### src/rtl/castlab_ws_ctrl_pkg.sv
// Shared state encoding and default sizing for the weight-stationary array sequencer.
package castlab_ws_ctrl_pkg;

   typedef enum logic [2:0] {
      S_IDLE,
      S_WCLR,
      S_WLOAD,
      S_ICLR,
      S_IFEED,
      S_DRAIN,
      S_DONE
   } ws_ctrl_state_e;

   localparam int ROWS_DEF          = 4;
   localparam int COLS_DEF          = 4;
   localparam int VEC_CNT_W_DEF     = 16;
   localparam int TILE_CNT_W_DEF    = 8;
   localparam int DRAIN_TIMEOUT_DEF = 256;

endpackage

### src/rtl/castlab_ctrl_counter.sv
// Clearable up-counter that holds once it reaches its terminal value; clear wins over increment.
module castlab_ctrl_counter #(
   parameter int W = 8
) (
   input  logic         clk,
   input  logic         rst_n,
   input  logic         clr,
   input  logic         inc,
   input  logic [W-1:0] term,
   output logic [W-1:0] cnt
);

   always_ff @(posedge clk or negedge rst_n) begin
      if (!rst_n) begin
         cnt <= '0;
      end else if (clr) begin
         cnt <= '0;
      end else if (inc && (cnt != term)) begin
         cnt <= cnt + W'(1);
      end
   end

endmodule

### src/rtl/castlab_ws_array_ctrl.sv
// Per-tile sequencer for the weight-stationary PE array: weight clear/load, IF clear/stream, psum drain.
// All strobes and requests are registered from the next-state decode.
module castlab_ws_array_ctrl
   import castlab_ws_ctrl_pkg::*;
#(
   parameter int ROWS          = ROWS_DEF,
   parameter int COLS          = COLS_DEF,
   parameter int VEC_CNT_W     = VEC_CNT_W_DEF,
   parameter int TILE_CNT_W    = TILE_CNT_W_DEF,
   parameter int DRAIN_TIMEOUT = DRAIN_TIMEOUT_DEF
) (
   input  logic                     clk,
   input  logic                     rst_n,
   input  logic                     start,
   input  logic                     abort,
   input  logic [VEC_CNT_W-1:0]     cfg_num_vec,
   input  logic [TILE_CNT_W-1:0]    cfg_num_tiles,
   output logic                     busy,
   output logic                     done,
   output logic                     err,
   output logic                     k_prefetch,
   output logic                     w_valid,
   input  logic                     w_ready,
   output logic [$clog2(ROWS)-1:0]  w_row,
   output logic                     if_start,
   output logic                     if_valid,
   input  logic                     if_ready,
   output logic [VEC_CNT_W-1:0]     vec_idx,
   output logic [TILE_CNT_W-1:0]    tile_idx,
   input  logic                     psum_valid
);

   localparam int ROW_W = $clog2(ROWS);
   localparam int TMR_W = $clog2(DRAIN_TIMEOUT + 1);

   // COLS only sizes the array datapath; it is checked here so a bad config fails at elaboration.
   if (ROWS < 2 || COLS < 1 || DRAIN_TIMEOUT < 1) begin : g_cfg_check
      $error("castlab_ws_array_ctrl: ROWS must be >= 2, COLS and DRAIN_TIMEOUT >= 1");
   end

   ws_ctrl_state_e          state, state_nx;
   logic [VEC_CNT_W-1:0]    num_vec_q;
   logic [TILE_CNT_W-1:0]   num_tiles_q;
   logic [VEC_CNT_W-1:0]    out_cnt;
   logic [TMR_W-1:0]        tmr;
   logic                    start_acc, err_set;
   logic                    w_last, v_last, t_last, tmo, drain_ok;

   assign w_last   = (w_row == ROW_W'(ROWS - 1));
   assign v_last   = (vec_idx == num_vec_q - VEC_CNT_W'(1));
   assign t_last   = (tile_idx == num_tiles_q - TILE_CNT_W'(1));
   assign tmo      = (tmr == TMR_W'(DRAIN_TIMEOUT - 1));
   // This cycle's psum beat counts toward completion, so the drain can finish on it.
   assign drain_ok = ({1'b0, out_cnt} + (VEC_CNT_W + 1)'(psum_valid)) >= {1'b0, num_vec_q};

   always_comb begin
      state_nx  = state;
      start_acc = 1'b0;
      err_set   = 1'b0;
      case (state)
         S_IDLE: begin
            if (start) begin
               start_acc = 1'b1;
               state_nx  = (cfg_num_vec == '0 || cfg_num_tiles == '0) ? S_DONE : S_WCLR;
            end
         end
         S_WCLR:  state_nx = S_WLOAD;
         S_WLOAD: if (w_ready && w_last) state_nx = S_ICLR;
         S_ICLR:  state_nx = S_IFEED;
         S_IFEED: if (if_ready && v_last) state_nx = S_DRAIN;
         S_DRAIN: begin
            if (drain_ok) begin
               state_nx = t_last ? S_DONE : S_WCLR;
            end else if (tmo) begin
               err_set  = 1'b1;
               state_nx = S_DONE;
            end
         end
         S_DONE:  state_nx = S_IDLE;
         default: state_nx = S_IDLE;
      endcase
      if (abort) begin
         state_nx  = S_IDLE;
         start_acc = 1'b0;
         err_set   = 1'b0;
      end
   end

   always_ff @(posedge clk or negedge rst_n) begin
      if (!rst_n) begin
         state       <= S_IDLE;
         busy        <= 1'b0;
         done        <= 1'b0;
         err         <= 1'b0;
         k_prefetch  <= 1'b0;
         w_valid     <= 1'b0;
         if_start    <= 1'b0;
         if_valid    <= 1'b0;
         num_vec_q   <= '0;
         num_tiles_q <= '0;
      end else begin
         state      <= state_nx;
         busy       <= state_nx inside {S_WCLR, S_WLOAD, S_ICLR, S_IFEED, S_DRAIN};
         done       <= (state_nx == S_DONE);
         k_prefetch <= (state_nx == S_WCLR);
         w_valid    <= (state_nx == S_WLOAD);
         if_start   <= (state_nx == S_ICLR);
         if_valid   <= (state_nx == S_IFEED);
         if (start_acc) begin
            num_vec_q   <= cfg_num_vec;
            num_tiles_q <= cfg_num_tiles;
            err         <= 1'b0;
         end else if (err_set) begin
            err <= 1'b1;
         end
      end
   end

   castlab_ctrl_counter #(.W(ROW_W)) u_w_row (
      .clk   (clk),
      .rst_n (rst_n),
      .clr   (state_nx == S_WCLR),
      .inc   (state == S_WLOAD && w_ready && !abort),
      .term  (ROW_W'(ROWS - 1)),
      .cnt   (w_row)
   );

   castlab_ctrl_counter #(.W(VEC_CNT_W)) u_vec_idx (
      .clk   (clk),
      .rst_n (rst_n),
      .clr   (state_nx == S_ICLR),
      .inc   (state == S_IFEED && if_ready && !abort),
      .term  (num_vec_q - VEC_CNT_W'(1)),
      .cnt   (vec_idx)
   );

   castlab_ctrl_counter #(.W(TILE_CNT_W)) u_tile_idx (
      .clk   (clk),
      .rst_n (rst_n),
      .clr   (start_acc),
      .inc   (state == S_DRAIN && state_nx == S_WCLR),
      .term  (num_tiles_q - TILE_CNT_W'(1)),
      .cnt   (tile_idx)
   );

   // Saturating: terminal value is all-ones so late extra beats cannot wrap it.
   castlab_ctrl_counter #(.W(VEC_CNT_W)) u_out_cnt (
      .clk   (clk),
      .rst_n (rst_n),
      .clr   (state_nx == S_ICLR),
      .inc   (psum_valid && (state == S_IFEED || state == S_DRAIN)),
      .term  ('1),
      .cnt   (out_cnt)
   );

   castlab_ctrl_counter #(.W(TMR_W)) u_timer (
      .clk   (clk),
      .rst_n (rst_n),
      .clr   (state_nx == S_ICLR),
      .inc   (state == S_DRAIN),
      .term  (TMR_W'(DRAIN_TIMEOUT - 1)),
      .cnt   (tmr)
   );

endmodule

### config.mk
export PLATFORM = ihp-sg13g2
export DESIGN_NAME = castlab_ws_array_ctrl
export DESIGN_NICKNAME = d
export VERILOG_FILES = /design/src/rtl/castlab_ws_ctrl_pkg.sv /design/src/rtl/castlab_ctrl_counter.sv /design/src/rtl/castlab_ws_array_ctrl.sv
export SDC_FILE = /design/constraint.sdc
export NUM_CORES = 1
export LEC_CHECK = 0
export BUFFER_PORTS_ARGS = -buffer_cell sg13g2_buf_2
export CAP_MARGIN = 10
export CORE_MARGIN = 24
export CORE_UTILIZATION = 50
export CTS_BUF_LIST = sg13g2_buf_4 sg13g2_buf_8
export DETAILED_ROUTE_END_ITERATION = 16
export GPL_ROUTABILITY_DRIVEN = 0
export GPL_TIMING_DRIVEN = 0
export PLACE_DENSITY = 0.7
export SLEW_MARGIN = 20
export SYNTH_ARGS = -nofsm -noshare
export SYNTH_HDL_FRONTEND = slang
export SYNTH_SLANG_ARGS = --single-unit
### constraint.sdc
create_clock -name clk -period 5.6 [get_ports clk]
set_clock_uncertainty 0.1 [all_clocks]
set_input_delay 0.28 -clock clk [delete_from_list [all_inputs] [get_ports clk]]
set_output_delay 0.28 -clock clk [all_outputs]
set_load 0.005 [all_outputs]
==> results.yml, run 1 <==
run_status:
  outcome: "finished with violations"
  violations: "max-fanout violations"
cts:
  cts_buffers: 17
  cts_tree: "built"
  ctsRootBufferMaster: "buf_8"
  post_cts_resized: 0
  insertion_delay_ps: 230
  cts_setup_buffers: 0
  path_clk_slew_ps: 30
  clock_path_buffers: 2
  cts.htree.levels: 4
  clock-sinks: 85
  hold_buffers: 0
yosys:
  synth.top_cell.area_share_pct: 39.9
  synth-seq-cells: 85
  syn_nets: 693
  synth.top_cells.by_area: "dfrbpq_1 (40%), xnor2_1 (5.4%), xor2_1 (4.5%)"
  syn_inst: 662
  synth-seq-area-share_pct: 39.9
  syn_area_mm2: 0.0104
  syn_area_per_cell_um2: 15.8
  yosys_warnings: 1
  synth_cell_types: 38
  post-synth-top-area-cell: "dfrbpq_1"
floorplanning:
  start_util_pct: 51.8
  die_w_um: 192
  row_count: 37
  core_mm2: 0.0201
  taps: 0
  die_area_mm2: 0.0370
  ios: 64
  die_y_um: 192
global_route:
  grt.overflow.total: 0
  antenna_found_initial: 0
  grt_start_max_net_pins: 17
  track_usage_pct: 8.01
  grt_pass1_wl_um: 33900
  grt_pass1_vias: 5013
drt:
  via_per_inst: 6.46
  ant_nets: 0
  wire_per_inst_um: 27.6
  wl_metal2_um: 11700
  dr_wl_metal4_um: 836
  drc_errors: 0
  drt_wl_total_um: 21700
  drtIter0Drc: 374
  drtPass1Iterations: 4
  vias: 5090
  dr_wl_metal3_um: 9230
placement:
  detailed_place_hpwl_um: 17400
  dpl.cell_count: 760
  numPortBuffers: 61
  placed_cell_area_mm2: 0.0113
final_layout:
  finalNonFillerCells: 788
  design_area_mm2: 0.0117
  insertedDiodeCount: 0
  area_growth_pct: 12.3
  fillCellCount: 1088
  drive_above_1_share_pct: 20.4
  final_nets: 810
timing:
  min_period_ps: 3100
  rsz0062_at_grt: "no"
  setup_viol_count_final: 0
  final-max-slew-violation-count: 0
  holdWs_ps: 125
  worst_pin_slew_ps: 396
  fmax_mhz: 323
  slew_headroom_pct: 84.2
  period_share_pct: 55.3
  drv_fanout: 1
  tns_ps: 0
  finalHoldViolCount: 0
critical_path:
  cp_data_required_time_ps: 5600
  worst_r2r_startpoint: "u_out_cnt.cnt[1]"
  crit_arrival_ps: 3100
  start_kind: "flip-flop"
  critPathLaunch: "u_out_cnt.cnt[1]"
  endpoint_kind: "flip-flop"
  worstSetupPathType: "reg2reg"
  critPathMaxFanout: 8
  reg2reg_slack_ps: 2500
power_and_ir_drop:
  power_density_mw_per_mm2: 160
  finalPower_mw: 1.88
  vdd_ir_drop_max_uv: 1890
  p_leak_nw: 594
min_path:
  hold_start: "cfg_num_vec[2]"
  hold_class: "in2reg"
run:
  maxCapViolCount: 0
stage by stage:
stage / setup slack [ps] / utilization (%)
floorplan: 3420 / -
global placement: 3040 / 54.5
detailed placement: 2510 / 55.9
CTS: 2480 / 58.2
global route: 2270 / 58.2
finish: 2500 / 58.2
final timing paths:
kind / end / depth (start not counted)
max in group asynchronous: num_tiles_q[4] / 5
worst max register to register: u_timer.cnt[6] / 18
worst min register to register: err / 2
worst min-delay path: num_vec_q[2] / 3
worst max-delay path: u_timer.cnt[6] / 18
min in group asynchronous: u_timer.cnt[3] / 2
Yosys cell counts:
cell type and n:
and4_2 1, or3_2 1, and2_1 9, buf_4 13, nor3_1 26, dfrbpq_1 85, nor4_2 3, buf_16 5
nand3b_1 5, mux2_1 21, and3_1 6, buf_8 5, nor2_2 36, nor2_1 55, xnor2_1 39, a21o_1 9
inv_1 40, nand2_1 35, or2_1 6, nor2b_1 10, nor2b_2 2, buf_2 9, nand4_1 23, nand2b_1 13
xor2_1 32, nand3_1 24, a22oi_1 6, or4_1 3, and4_1 8, nor4_1 19, o21ai_1 41, mux2_2 2
a221oi_1 10, a21oi_2 5, a21oi_1 25, or3_1 7, nor3_2 1, buf_1 22
logic make-up (layout without fill, tap and decap cells):
group | count (synthesis) | count (layout) | synth area share (%)
and+or+nand+nor | 293 | 293 | 27.1
AOI/OAI and AO/OA | 96 | 96 | 9.55
buffers and inverters | 94 | 220 | 9.51
DFF | 85 | 85 | 39.9
xor gates and xnor gates | 71 | 71 | 9.88
muxes | 23 | 23 | 4.04
layer usage:
layer	part of all wire, %	up-vias	track usage (%)
Metal1	-	2575	-
Metal2	54	2354	20.7
Metal3	42	159	12.1
Metal4	3.8	2	0.170
Metal5	0.018	-	0
sequential cells by signal, indices dropped and copies added (netlist names):
signal and flops:
w_valid 1, num_vec_q 16, if_valid 1, u_tile_idx.cnt 8, u_out_cnt.cnt 16, err 1, if_start 1, num_tiles_q 8
u_timer.cnt 9, u_vec_idx.cnt 16, u_w_row.cnt 2, done 1, busy 1, state 3, k_prefetch 1
layout by cell type, fill, tap and decap left out, drive strengths merged, types with 24 or more instances in the layout:
master,synthesis,layout
o21ai,41,41
nand2,35,35
buf,54,169
nand3,24,24
xor2,32,32
dfrbpq,85,85
nor2,91,91
nor3,27,27
xnor2,39,39
inv,40,51
a21oi,30,30
worst max-delay path, stage by stage (launching register included):
cell and delay (ps):
dfrbpq_1 170, buf_2 70, buf_1 150, nand3_1 110
buf_4 100, buf_1 150, nor4_1 250, mux2_2 180
nand4_1 150, nor4_2 170, o21ai_1 190, and3_1 160
a221oi_1 160, buf_2 150, nor2b_2 130, buf_8 120
buf_16 80, buf_1 260, nor2_2 90
area by class of cell:
class	count	area, µm²	share of cell area, %
Clock buffer	17	401	3.42
Sequential cell	85	4160	35.5
Inverter	40	218	1.86
Multi-Input combinational cell	483	5270	45.0
Buffer	54	775	6.61
Timing Repair Buffer	98	822	7.02
Clock inverter	11	59.9	0.511
where the power goes:
group / switching (mW) / internal, mW
registers: 0.0535 / 0.978
clock network: 0.167 / 0.227
logic: 0.245 / 0.206
total: 0.465 / 1.41
No activity file was read; power rests on OpenSTA's default activity.
==> inputs of run 2 (changes only) <==
ABC_AREA = 1   (was default)
PLACE_DENSITY = 0.71   (was 0.7)
clock period = 3.05 ns   (was 5.6 ns; I/O delays follow)
==> results.yml, run 2 <==
run_status:
  outcome: "finished with violations"
  violations: "max-fanout violations"
drt:
  wire_per_inst_um: 23.2
  drt_wl_total_um: 18700
  drc_errors: 0
  ant_nets: 0
  vias: 4675
  via_per_inst: 5.79
  drtIter0Drc: 240
  drtPass1Iterations: 4
floorplanning:
  taps: 0
  die_y_um: 185
  ios: 64
  row_count: 35
  die_w_um: 185
  die_area_mm2: 0.0341
  start_util_pct: 51.8
  core_mm2: 0.0180
final_layout:
  fin_util_pct: 61.1
  final_nets: 829
  area_growth_pct: 18.1
  insertedDiodeCount: 0
  design_area_mm2: 0.0110
  fillCellCount: 978
  regArea_mm2: 0.00416
  final_common_cell: "nand2_1"
  multi_input_area_mm2: 0.00444
  most-common-layout-cells: "nand2_1 (114), inv_1 (95), dfrbpq_1 (85)"
  reg_top3: "num_vec_q x16, u_out_cnt.cnt x16, u_vec_idx.cnt x16"
  drive_above_1_share_pct: 15.6
cts:
  cts.htree.levels: 4
  ctsRootBufferMaster: "buf_4"
  cts_buffers: 17
  insertion_delay_ps: 340
  clock_path_buffers: 2
  cts_tree: "built"
  clock-sinks: 85
  path_clk_slew_ps: 40
critical_path:
  crit_top_cell: "nor2_2"
  r2r-end: "u_vec_idx.cnt[12]"
  crit_arrival_ps: 2860
  critical-path-slowest-cell: "dfrbpq_1"
  worst_r2r_startpoint: "num_vec_q[0]"
  reg2reg_slack_ps: 320
  critPathMaxFanout: 8
  ff2ff_path_depth: 25
  worst_path_largest_cell_delay_ps: 240
  cp_data_required_time_ps: 3170
  endpoint_kind: "flip-flop"
  start_kind: "flip-flop"
  worstSetupPathType: "reg2reg"
timing:
  worst_pin_slew_ps: 331
  min_period_ps: 2730
  rsz0062_at_grt: "no"
  finalHoldViolCount: 0
  period_share_pct: 89.6
  fmax_mhz: 366
  worst_slack_ps: 316
  drv_fanout: 1
  setup_viol_count_final: 0
  slew_headroom_pct: 86.8
  final-max-slew-violation-count: 0
  tns_ps: 0
global_route:
  track_usage_pct: 7.62
  grt_pass1_wl_um: 29700
  grt.overflow.total: 0
  grt_start_max_net_pins: 17
  antenna_found_initial: 0
  grt_pass1_vias: 4659
yosys:
  ys.flop_type: "dfrbpq_1"
  yosysMostFrequentCell: "nand2_1"
  syn_inst: 661
  synth_commonest_cells: "nand2_1 (114), dfrbpq_1 (85), inv_1 (84)"
  synth-seq-area-share_pct: 44.6
  synth.top_cells.by_area: "dfrbpq_1 (45%), nand2_1 (8.9%), xnor2_1 (6.8%)"
  syn_area_per_cell_um2: 14.1
  yosys_warnings: 1
  synth_cell_types: 33
  syn_nets: 692
  synth.top_cell.area_share_pct: 44.6
  syn_area_mm2: 0.00934
  synth-seq-cells: 85
  post-synth-top-area-cell: "dfrbpq_1"
placement:
  placed_cell_area_mm2: 0.0101
  numPortBuffers: 61
  post-place-ws_ps: 19.7
  detailed_place_hpwl_um: 14800
power_and_ir_drop:
  p_int_mw: 2.29
  vdd_ir_drop_max_uv: 4670
  switching_share_pct: 20.6
  p_leak_nw: 500
  power_density_mw_per_mm2: 261
  power_frac_clock_pct: 24.6
  p_comb_share_pct: 14.7
  power.share.sequential_pct: 60.7
  power.switching_mw: 0.593
run:
  maxCapViolCount: 0
min_path:
  hold-path-cell-count: 6
  hold_class: "in2reg"
  min_to: "u_w_row.cnt[0]"
  hold_start: "w_ready"
## run 2: metal layers
layer | global-route usage [%] | wire (µm) | up-vias
Metal5 | 0 | 0 | -
Metal4 | 0 | 516 | 0
Metal3 | 12.1 | 8230 | 109
Metal2 | 19.2 | 9970 | 2087
Metal1 | - | - | 2479
## run 2: cell families (layout without fill, tap and decap cells)
| logic type | count (synthesis) | after routing | share of synthesized area, % |
|---|---|---|---|
| muxes | 4 | 4 | 0.797 |
| xor gates and xnor gates | 54 | 54 | 8.40 |
| DFF | 85 | 85 | 44.6 |
| AOI/OAI and AO/OA | 69 | 69 | 7.05 |
| buffers and inverters | 103 | 249 | 7.89 |
| and+or+nand+nor | 346 | 346 | 31.3 |
## run 2: repair_timing
action                                  CTS  global route
endpoints found under the setup margin    0            40
setup buffers                             0             7
gates resized for setup                   0             3
hold buffers                             25             0
endpoints found under the hold margin    34             0
## run 2: worst max path at each step
stage | start | end
2_1_floorplan | num_vec_q[0] | u_tile_idx.cnt[0]
3_3_place_gp | num_vec_q[0] | u_tile_idx.cnt[0]
3_5_place_dp | num_vec_q[0] | u_vec_idx.cnt[12]
4_1_cts | num_vec_q[0] | u_vec_idx.cnt[12]
5_1_grt | u_out_cnt.cnt[1] | u_out_cnt.cnt[0]
6_report | num_vec_q[0] | u_vec_idx.cnt[12]
## run 2: final cells by class
class	instances	share of cell area, %
Buffer	13	2.11
Inverter	90	4.58
Clock buffer	17	3.56
Multi-Input combinational cell	473	40.2
Timing Repair Buffer	118	11.2
Clock inverter	11	0.543
Sequential cell	85	37.8
## run 2: through the flow
step,cells,power (mW),hold slack (ps)
floorplan,661,2.03,150
global placement,722,2.14,165
detailed placement,747,2.16,170
CTS,800,2.90,24.9
global route,807,3.00,46.3
finish,807,2.88,45.3
## run 2: worst max-delay path: cells and delay by family (launching register included)
| kind | cells | cell delay (ps) |
|---|---|---|
| AO/OA/AOI/OAI | 2 | 190 |
| buffers and inverters | 5 | 460 |
| AND/OR/NAND/NOR | 18 | 1620 |
| flip-flops | 1 | 240 |
## run 2: power by group through the flow
stage	Sequential [mW]	Combinational, mW	Clock (mW)
2_1_floorplan	1.75	0.288	0
3_3_place_gp	1.76	0.376	0
3_5_place_dp	1.76	0.399	0
4_1_cts	1.75	0.420	0.730
5_1_grt	1.76	0.476	0.766
6_report	1.75	0.422	0.709
==> inputs of run 3 (changes only) <==
CORE_UTILIZATION = 40   (was 50)
PLACE_DENSITY = default   (was 0.71)
SLEW_MARGIN = default   (was 20)
==> results.yml, run 3 (same netlist as run 2, synthesis figures left out) <==
min_path:
  hold_class: "in2reg"
  hold-path-cell-count: 3
  hold_start: "cfg_num_vec[12]"
  min_to: "num_vec_q[12]"
drt:
  wl_metal2_um: 11000
  dr_wl_metal3_um: 7540
  drt_wl_total_um: 18900
  wire_per_inst_um: 23.9
  drtIter0Drc: 297
  drtPass1Iterations: 4
  vias: 4610
  drc_errors: 0
  ant_nets: 0
  dr_wl_metal4_um: 438
  via_per_inst: 5.82
critical_path:
  crit_top_cell: "nor2_2"
  worstSetupPathType: "reg2reg"
  path_buf_inv: 6
  critPathMaxFanout: 8
  critPathTopFamily: "simple AND/OR/NAND/NOR gates"
  r2r-end: "u_out_cnt.cnt[3]"
  crit_arrival_ps: 2800
  cp_data_required_time_ps: 3050
  worst_r2r_startpoint: "num_vec_q[0]"
  reg2reg_slack_ps: 260
  ff2ff_path_depth: 25
  critical-path-slowest-cell: "dfrbpq_1"
  endpoint_kind: "flip-flop"
  worst_path_largest_cell_delay_ps: 250
  start_kind: "flip-flop"
global_route:
  grt_pass1_wl_um: 30000
  grt_pass1_vias: 4623
  antenna_found_initial: 0
  grt.overflow.total: 0
  grt_start_max_net_pins: 17
  track_usage_pct: 6.48
power_and_ir_drop:
  p_leak_nw: 781
  vdd_ir_drop_max_uv: 5060
  power_density_mw_per_mm2: 268
  finalPower_mw: 2.89
timing:
  worst_slack_ps: 257
  slew_headroom_pct: 85.6
  final-max-slew-violation-count: 0
  setup_viol_count_final: 0
  worst_pin_slew_ps: 361
  holdWs_ps: 14.2
  fmax_mhz: 358
  min_period_ps: 2790
  finalHoldViolCount: 0
  period_share_pct: 91.6
  drv_fanout: 1
  tns_ps: 0
cts:
  cts.htree.levels: 4
  cts_buffers: 17
  ctsRootBufferMaster: "buf_8"
  cts_tree: "built"
  clock-sinks: 85
  clock_path_buffers: 2
  path_clk_slew_ps: 30
  insertion_delay_ps: 230
final_layout:
  insertedDiodeCount: 0
  drive_above_1_share_pct: 15.9
  final_nets: 814
  fin_util_pct: 47.9
  area_growth_pct: 15.4
  most-common-layout-cells: "nand2_1 (113), inv_1 (95), dfrbpq_1 (85)"
  fillCellCount: 1356
  reg_top3: "num_vec_q x16, u_out_cnt.cnt x16, u_vec_idx.cnt x16"
  final_common_cell: "nand2_1"
floorplanning:
  start_util_pct: 41.5
  core_mm2: 0.0225
  taps: 0
  row_count: 39
  die_area_mm2: 0.0403
  die_w_um: 201
  ios: 64
  die_y_um: 201
placement:
  numPortBuffers: 61
  detailed_place_hpwl_um: 15200
  post-place-ws_ps: 23.7
run_status:
  outcome: "finished with violations"
  violations: "max-fanout violations"
run:
  maxCapViolCount: 0
run 3: where the power goes:
group / internal [mW] / switching (mW)
clock: 0.417 / 0.303
combinational: 0.189 / 0.225
sequential: 1.68 / 0.0742
run 3: layout make-up:
type	count	area, µm²	area share [%]
inverter	90	504	4.68
timing repair buffer	103	969	9.00
clock inverter	11	59.9	0.556
multi-input combinational	473	4440	41.2
buffer	13	232	2.16
clock buffer	17	401	3.72
sequential	85	4160	38.7
run 3: per-stage QoR:
| step | cell area (µm²) | std cells |
|---|---|---|
| after floorplan | 9340 | 661 |
| after global placement | 9890 | 722 |
| after detailed placement | 10100 | 747 |
| after CTS | 10700 | 783 |
| after global routing | 10800 | 792 |
| final | 10800 | 792 |
run 3: worst max-delay path by stage:
stage,startpoint,end,slack [ps],cells past startpoint
floorplan,num_vec_q[0],u_tile_idx.cnt[0],770,22
global placement,num_vec_q[0],u_out_cnt.cnt[13],270,21
detailed placement,num_vec_q[0],u_vec_idx.cnt[12],20,23
CTS,num_vec_q[0],u_vec_idx.cnt[12],20,23
global route,u_out_cnt.cnt[1],u_out_cnt.cnt[3],-8,29
finish,num_vec_q[0],u_out_cnt.cnt[3],260,25
run 3: what timing repair did:
item                       4_1_cts  5_1_grt
hold buffers                     8        0
setup buffers                    0        9
setup endpoints to repair        0       46
resized for setup                0        3
hold endpoints to repair        10        0
run 3: worst reg2reg max path, delay by kind of cell, from the launching register on:
kind                   cells  stage delay (ps)
buffers and inverters      6              530
and+or+nand+nor           16             1580
DFF                        1              250
AOI/OAI and AO/OA          3              230
run 3: layer usage:
layer / up-vias / track usage [%] / part of all wire [%]
Metal1: 2449 / - / -
Metal2: 2062 / 17.2 / 58
Metal3: 99 / 9.44 / 40
Metal4: 0 / 0.188 / 2.3
Metal5: - / 0 / 0
